**src/rtl/fetch_pc_ctrl.sv**
```systemverilog
// fetch_pc_ctrl: PC register and fetch-request FSM with redirect flush and stall handling
module fetch_pc_ctrl #(
  parameter int WIDTH = 32,
  parameter logic [WIDTH-1:0] RESET_PC = '0,
  parameter int PC_INC = 4,
  parameter int FLUSH_CYCLES = 1
) (
  input  logic             clk,
  input  logic             reset,
  input  logic             stall,
  input  logic             redirect,
  input  logic [WIDTH-1:0] redirect_target,
  input  logic             fetch_ready,
  output logic [WIDTH-1:0] pc,
  output logic             fetch_valid,
  output logic             bubble,
  output logic             misaligned,
  output logic [1:0]       state
);
  typedef enum logic [1:0] {IDLE = 2'd0, RUN = 2'd1, STALL = 2'd2, FLUSH = 2'd3} state_t;
  localparam logic [WIDTH-1:0] LOW_MASK = WIDTH'(PC_INC - 1);
  localparam logic [WIDTH-1:0] INC = WIDTH'(PC_INC);
  localparam logic [3:0] FLUSH_LAST = 4'(FLUSH_CYCLES - 1);
  state_t state_q, state_d;
  logic [WIDTH-1:0] pc_q, pc_d;
  logic fetch_valid_q, fetch_valid_d;
  logic bubble_q, bubble_d;
  logic misaligned_q, misaligned_d;
  logic [3:0] cnt_q, cnt_d;
  // next state: redirect overrides everything but reset, stall only matters in RUN/STALL/end of FLUSH
  always_comb begin
    state_d = state_q;
    pc_d = pc_q;
    fetch_valid_d = fetch_valid_q;
    bubble_d = bubble_q;
    misaligned_d = 1'b0;
    cnt_d = cnt_q;
    if (redirect) begin
      state_d = FLUSH;
      pc_d = redirect_target & ~LOW_MASK;
      fetch_valid_d = 1'b0;
      bubble_d = 1'b1;
      misaligned_d = |(redirect_target & LOW_MASK);
      cnt_d = FLUSH_LAST;
    end else begin
      case (state_q)
        IDLE: begin
          state_d = RUN;
          fetch_valid_d = 1'b1;
        end
        RUN: begin
          if (stall) begin
            state_d = STALL;
            fetch_valid_d = 1'b0;
          end else if (fetch_valid_q && fetch_ready) begin
            pc_d = pc_q + INC;
          end
        end
        STALL: begin
          if (!stall) begin
            state_d = RUN;
            fetch_valid_d = 1'b1;
          end
        end
        default: begin
          if (cnt_q == 4'd0) begin
            state_d = stall ? STALL : RUN;
            bubble_d = 1'b0;
            fetch_valid_d = !stall;
          end else begin
            cnt_d = cnt_q - 4'd1;
          end
        end
      endcase
    end
  end
  // state and output registers with synchronous reset
  always_ff @(posedge clk) begin
    if (reset) begin
      state_q <= IDLE;
      pc_q <= RESET_PC;
      fetch_valid_q <= 1'b0;
      bubble_q <= 1'b0;
      misaligned_q <= 1'b0;
      cnt_q <= 4'd0;
    end else begin
      state_q <= state_d;
      pc_q <= pc_d;
      fetch_valid_q <= fetch_valid_d;
      bubble_q <= bubble_d;
      misaligned_q <= misaligned_d;
      cnt_q <= cnt_d;
    end
  end
  assign pc = pc_q;
  assign fetch_valid = fetch_valid_q;
  assign bubble = bubble_q;
  assign misaligned = misaligned_q;
  assign state = state_q;
endmodule

```
**config.mk**
```make
export PLATFORM = ihp-sg13g2
export DESIGN_NAME = fetch_pc_ctrl
export DESIGN_NICKNAME = d
export VERILOG_FILES = /design/src/rtl/fetch_pc_ctrl.sv
export SDC_FILE = /design/constraint.sdc
export NUM_CORES = 1
export LEC_CHECK = 0
export ABC_AREA = 1
export ABC_CLOCK_PERIOD_IN_PS = 2160
export BUFFER_PORTS_ARGS = -buffer_cell sg13g2_buf_4
export CORE_ASPECT_RATIO = 1.2
export CORE_UTILIZATION = 47
export DETAILED_ROUTE_END_ITERATION = 8
export PLACE_DENSITY = 0.85
export SETUP_SLACK_MARGIN = 0.02
export SLEW_MARGIN = 20
export SYNTH_ARGS = -nofsm -noshare
export SYNTH_HDL_FRONTEND = slang
export SYNTH_SLANG_ARGS = --single-unit
```
**constraint.sdc**
```tcl
create_clock -name clk -period 2.16 [get_ports clk]
set_input_delay 0.108 -clock clk [delete_from_list [all_inputs] [get_ports clk]]
set_output_delay 0.108 -clock clk [all_outputs]
set_load 0.05 [all_outputs]
```
==> results of run 1 <==
## what timing repair did
item                                    in CTS  in global routing
hold buffers                                 0                  0
pin swaps                                    9                  9
setup buffers                               13                 10
gates resized for setup                      1                  6
endpoints found under the setup margin       6                 11
## worst paths after layout
| kind | start | to | slack, ps | depth (start not counted) |
|---|---|---|---|---|
| worst max-delay path | pc[2] | pc[28] | -70 | 15 |
| worst min-delay path | reset | pc[7] | 40 | 2 |
| worst max register to register | pc[2] | pc[28] | -70 | 15 |
| worst min register to register | cnt_q[2] | cnt_q[2] | 310 | 2 |
## flip-flops by register name, summed over array words and instances, names as in the netlist
signal / count
cnt_q: 4
fetch_valid: 1
pc: 30
bubble: 1
state: 2
misaligned: 1
## metrics by stage
step           power, mW  hold slack (ps)  setup TNS (ps)
6_report            1.63             35.4            -270
5_1_grt             1.69             7.58           -1450
4_1_cts             1.64             19.9           -95.7
3_5_place_dp        1.29              271            -184
3_3_place_gp        1.28              270               0
2_1_floorplan       1.18              214           -1150
## power groups by stage
stage          clock, mW  combinational, mW  sequential, mW
3_5_place_dp           0              0.232            1.06
6_report           0.346              0.238            1.04
4_1_cts            0.360              0.236            1.04
2_1_floorplan          0             0.0738            1.11
3_3_place_gp           0              0.228            1.05
5_1_grt            0.385              0.255            1.05
## logic make-up (layout without fill, tap and decap cells)
logic type / Yosys count / in the layout / synth area share, %
other: 2 / 41 / 0.366
xor gates and xnor gates: 2 / 2 / 0.732
buffers and inverters: 46 / 156 / 7.59
AOI/OAI and AO/OA: 70 / 70 / 17.5
DFF: 39 / 39 / 48.2
and+or+nand+nor: 113 / 113 / 25.6
## cells in the final DEF, fill, tap and decap left out, drive strengths merged
cell type	synthesis	routed
nand4	5	5
nor2	23	23
nand3	26	26
a21oi	32	32
tielo	1	2
nand2	27	27
and2	1	1
nor3	10	10
tiehi	1	39
a221oi	2	2
o21ai	8	8
buf	15	124
xnor2	2	2
dfrbpq	39	39
nand2b	12	12
nand3b	8	8
or2	1	1
a22oi	28	28
inv	31	32
## worst max-delay path, delay by kind of cell, from the launching register on
family | cells | cell delay, ps
AO/OA/AOI/OAI | 1 | 80
flip-flops | 1 | 190
buffers and inverters | 1 | 120
AND/OR/NAND/NOR | 13 | 1710
## final cells by class
cell class / count / area (um^2) / area share, %
Clock inverter: 1 / 5.44 / 0.0967
Sequential cell: 39 / 1920 / 34.1
Multi-Input combinational cell: 185 / 1750 / 31.1
Clock buffer: 14 / 167 / 2.97
Inverter: 31 / 172 / 3.06
Tie cell: 41 / 298 / 5.29
Timing Repair Buffer: 110 / 1320 / 23.4
## layer usage
metal | routed length, um | up-vias | share of wire, % | global-route usage [%]
Metal5 | 24 | - | 0.25 | 0
Metal4 | 792 | 3 | 8.4 | 0.481
Metal3 | 3410 | 114 | 36 | 10.6
Metal2 | 5200 | 985 | 55 | 22.8
Metal1 | - | 1225 | - | -
==> impl_metrics.toml, run 1 <==
[clocking]
root_buffer = "buf_4"
cts_tree = "built"
clk_latency_ps = 220
cts_sinks = 39
clock_path_buffers = 2
cts_max_level = 3
clk_pin_slew_ps = 50
numCtsBuffers = 9

[status]
violations = "setup timing"
status = "finished, violations left"

[sta]
drv_slew = 0
worst_pin_slew_ps = 218
hold_viol = 0
fmax_ghz = 0.449
setup_viol = 6
fin_crit_sh_pct = 103
clock_skew_ps = 7.43
timing.final.ws_setup_ps = -67.0
rsz0062_at_grt = "true"
slew_headroom_pct = 91.3
drv_fanout = 0
min_period_ps = 2230

[synthesis]
synthDominantCellAreaShare_pct = 48.2
ys_seq_elements = 39
ys_warn_count = 1
synth_area_mm2 = 0.00397
syn_inst = 272
ys_types = 23
ys_seq_area_share_pct = 48.2
synth_ff_type = "dfrbpq_1"
netlist_top_cells_count = "39 x dfrbpq_1, 32 x a21oi_1, 31 x inv_1"
synthTopCellsByArea = "dfrbpq_1 48%, a22oi_1 7.7%, a21oi_1 7.3%, nand3_1 5.9%, nand2_1 4.9%"
yosysMostFrequentCell = "dfrbpq_1"
synth_top_area_cell = "dfrbpq_1"
syn-mean-instance-area_um2 = 14.6

[floorplanning]
placement_rows = 26
die_area_mm2 = 0.0161
fp.dieH_um = 136
nWellTaps = 0
io_pins = 74
die_x_um = 119
initial_core_util_pct = 48.3
core_mm2 = 0.00821

[grt]
gr-total-overflow = 0
antenna_found_initial = 0
grt_start_max_net_pins = 9
grt_use_total_pct = 8.04
grt_pass1_wl_um = 14400
grt_pass1_vias = 2294

[drt]
vias = 2327
routedWlPerCell_um = 22.4
wirelength_um = 9430
first_iter_violations = 147
ant_nets = 0
dr.pass1.iters = 4
viasPerCell = 5.53
route.detailed.drc = 0

[pwr]
sw_frac_of_total_pct = 20.4
p_seq_share_pct = 64.1
power_density_mw_per_mm2 = 289
p_clk_share_pct = 21.3
power_frac_comb_pct = 14.6
peakVddDrop_mv = 2.03
p_int_mw = 1.29
power_switching_uw = 332
p_leak_nw = 196

[placement]
place_ws_ps = -71.7
place_area_mm2 = 0.00531
hpwl_um = 7500
port_buffers = 71
dp_cells = 388
gp_congestion = 0.515

[final_layout]
stdcell_count = 421
fin_nets = 454
layout-drive-gt1-share_pct = 23.0
fillers = 413
utilization_pct = 68.6
syn2layout_area_growth_pct = 41.8
antenna_cells = 0
final_cell_area_mm2 = 0.00563

[critical_path]
cpMostUsedCell = "nor3_2"
start_kind = "flip-flop"
crit_slowest_cell = "nand4_1"
arrival_ps = 2320
path_class = "reg -> reg"
cp.required_ps = 2260
crit_path_max_fanout = 5
cp-end-kind = "flip-flop"
slowest_delay_ps = 200
worstPathCellList = "nand3_1 > nor3_2 > nand4_1 > nor3_2 > nand4_1 > nor3_2 > nand4_1 > nor3_2 > nand4_1 > nor3_2 > buf_1 > nand2_2 > nand2b_1 > nand3_1 > a21oi_1"

[worst_hold_path]
worstHoldPathType = "in -> reg"

[job]
maxCapViolations = 0
Note: power is estimated with default switching activity, not from simulation.
==> run 2, diff against run 1 <==
--- a/config.mk
+++ b/config.mk
@@ -12,6 +12,7 @@
 export CORE_UTILIZATION = 47
 export DETAILED_ROUTE_END_ITERATION = 8
 export PLACE_DENSITY = 0.85
+export REMOVE_ABC_BUFFERS = 1
 export SETUP_SLACK_MARGIN = 0.02
 export SLEW_MARGIN = 20
 export SYNTH_ARGS = -nofsm -noshare
==> run 2 against run 1 <==
Compared with the run above: the run still ends with setup timing unresolved; worst setup slack worse by 79 ps; sequential cell count stayed put; combinational power is 5% higher; register-to-register slack worse by 40 ps; hold slack worse by 3.7 ps; maximum frequency is 3.4% lower; first-iteration DRC count is 18% higher; largest power group unchanged.
==> impl_metrics.toml, run 2 (synthesis gave the netlist of run 1 again) <==
[critical_path]
cp.buffers_inverters = 25
r2r_end = "pc[3]"
cp.required_ps = 2050
arrival_ps = 2200
path_class = "reg -> out"
r2r_setup_slack_ps = -110
r2r_cells = 28
crit_path_max_fanout = 3
start_kind = "flip-flop"
critPathTopFamily = "buffers and inverters"
crit_slowest_cell = "dfrbpq_2"
cp-end-kind = "primary output"
cpMostUsedCell = "buf_1"
slowest_delay_ps = 200
reg2reg_from = "pc[2]"

[drt]
metal4WireLength_um = 364
ant_nets = 0
wirelength_metal2_um = 5460
route.detailed.drc = 0
metal3_length_um = 3700
wirelength_um = 9560
vias = 2343
first_iter_violations = 173
viasPerCell = 5.36
routedWlPerCell_um = 21.9
dr.pass1.iters = 5

[final_layout]
antenna_cells = 0
utilization_pct = 70.3
layout_commonest_cell = "buf_4"
final_cell_mix = "79 x buf_4, 57 x buf_1, 39 x tiehi, 38 x dfrbpq_1, 32 x a21oi_1"
fin_nets = 475
stdcell_count = 437
final_cell_area_mm2 = 0.00577
syn2layout_area_growth_pct = 45.4
largest_reg_flops = 30
layout-drive-gt1-share_pct = 22.2

[pwr]
p_clk_share_pct = 19.8
power_frac_comb_pct = 15.5
power_switching_uw = 333
peakVddDrop_mv = 3.12
p_int_mw = 1.28
p_seq_share_pct = 64.7
p_leak_nw = 188
p_total_mw = 1.61
sw_frac_of_total_pct = 20.7
power_density_mw_per_mm2 = 279

[grt]
gr-total-overflow = 0
grt_start_max_net_pins = 9
grt_pass1_vias = 2193
grt_use_total_pct = 7.80
grt_pass1_wl_um = 13800
antenna_found_initial = 0

[worst_hold_path]
hold_depth = 2
min_to = "pc[22]"
worstHoldPathType = "in -> reg"
hp-start = "reset"

[status]
status = "finished, violations left"
violations = "setup timing"

[clocking]
clock_path_buffers = 2
root_buffer = "buf_4"
cts_max_level = 3
clk_pin_slew_ps = 40
cts_sinks = 39
clk_latency_ps = 230
cts_tree = "built"
numCtsBuffers = 9

[floorplanning]
initial_core_util_pct = 48.3
core_mm2 = 0.00821
nWellTaps = 0
die_area_mm2 = 0.0161
placement_rows = 26
fp.dieH_um = 136
die_x_um = 119
io_pins = 74

[sta]
hold_viol = 0
min_period_ps = 2310
timing.final.ws_setup_ps = -146
setup_viol = 5
slew_headroom_pct = 88.5
rsz0062_at_grt = "true"
worst_pin_slew_ps = 287
fmax_ghz = 0.434
clock_skew_ps = 4.95
drv_fanout = 0
finalSetupTns_ps = -346
fin_crit_sh_pct = 107
drv_slew = 0

[placement]
dp_cells = 391
hpwl_um = 7210
gp_congestion = 0.492
place_area_mm2 = 0.00533
port_buffers = 71

[job]
maxCapViolations = 0
[run 2: what timing repair did]
action                                  4_1_cts  5_1_grt
hold buffers                                  0        0
setup buffers                                 3       33
resized for setup                             1       10
endpoints found under the setup margin        5        7
pin swaps                                     4       10
[run 2: power by group through the flow]
stage	clock, mW	sequential (mW)	combinational, mW
floorplan	0	1.11	0.0628
global placement	0	1.05	0.230
detailed placement	0	1.05	0.233
CTS	0.328	1.04	0.233
global route	0.360	1.04	0.270
finish	0.318	1.04	0.250
[run 2: worst max-delay path by stage]
stage	slack (ps)	startpoint	endpoint	cells after the start
after floorplan	-370	pc[4]	pc[30]	14
after global placement	30	pc[2]	pc[30]	14
after detailed placement	-90	pc[2]	pc[30]	14
after CTS	20	pc[2]	pc[30]	14
after global routing	-380	pc[2]	pc[2]	25
final	-150	pc[2]	pc[2]	25
[run 2: final cells by class]
class                   count  area, um^2
clock buffers               9         131
tie cells                  41         298
inverters                  31         172
multi-input cells         185        1760
repair buffers            131        1500
clock inverters             1        5.44
flip-flops and latches     39        1910
fillers                   413        2440
[run 2: per-stage QoR]
stage	hold WS, ps	setup WS, ps
floorplan	161	-366
global placement	266	32.9
detailed placement	268	-87.4
CTS	19.9	21.2
global route	4.23	-376
finish	31.8	-146
[run 2: metal layers]
metal   GRT usage, %  vias to the layer above  part of all wire [%]
Metal1             -                     1264                     -
Metal2          22.0                     1012                    57
Metal3          10.7                       65                    39
Metal4             0                        2                   3.8
Metal5             0                        -                  0.33
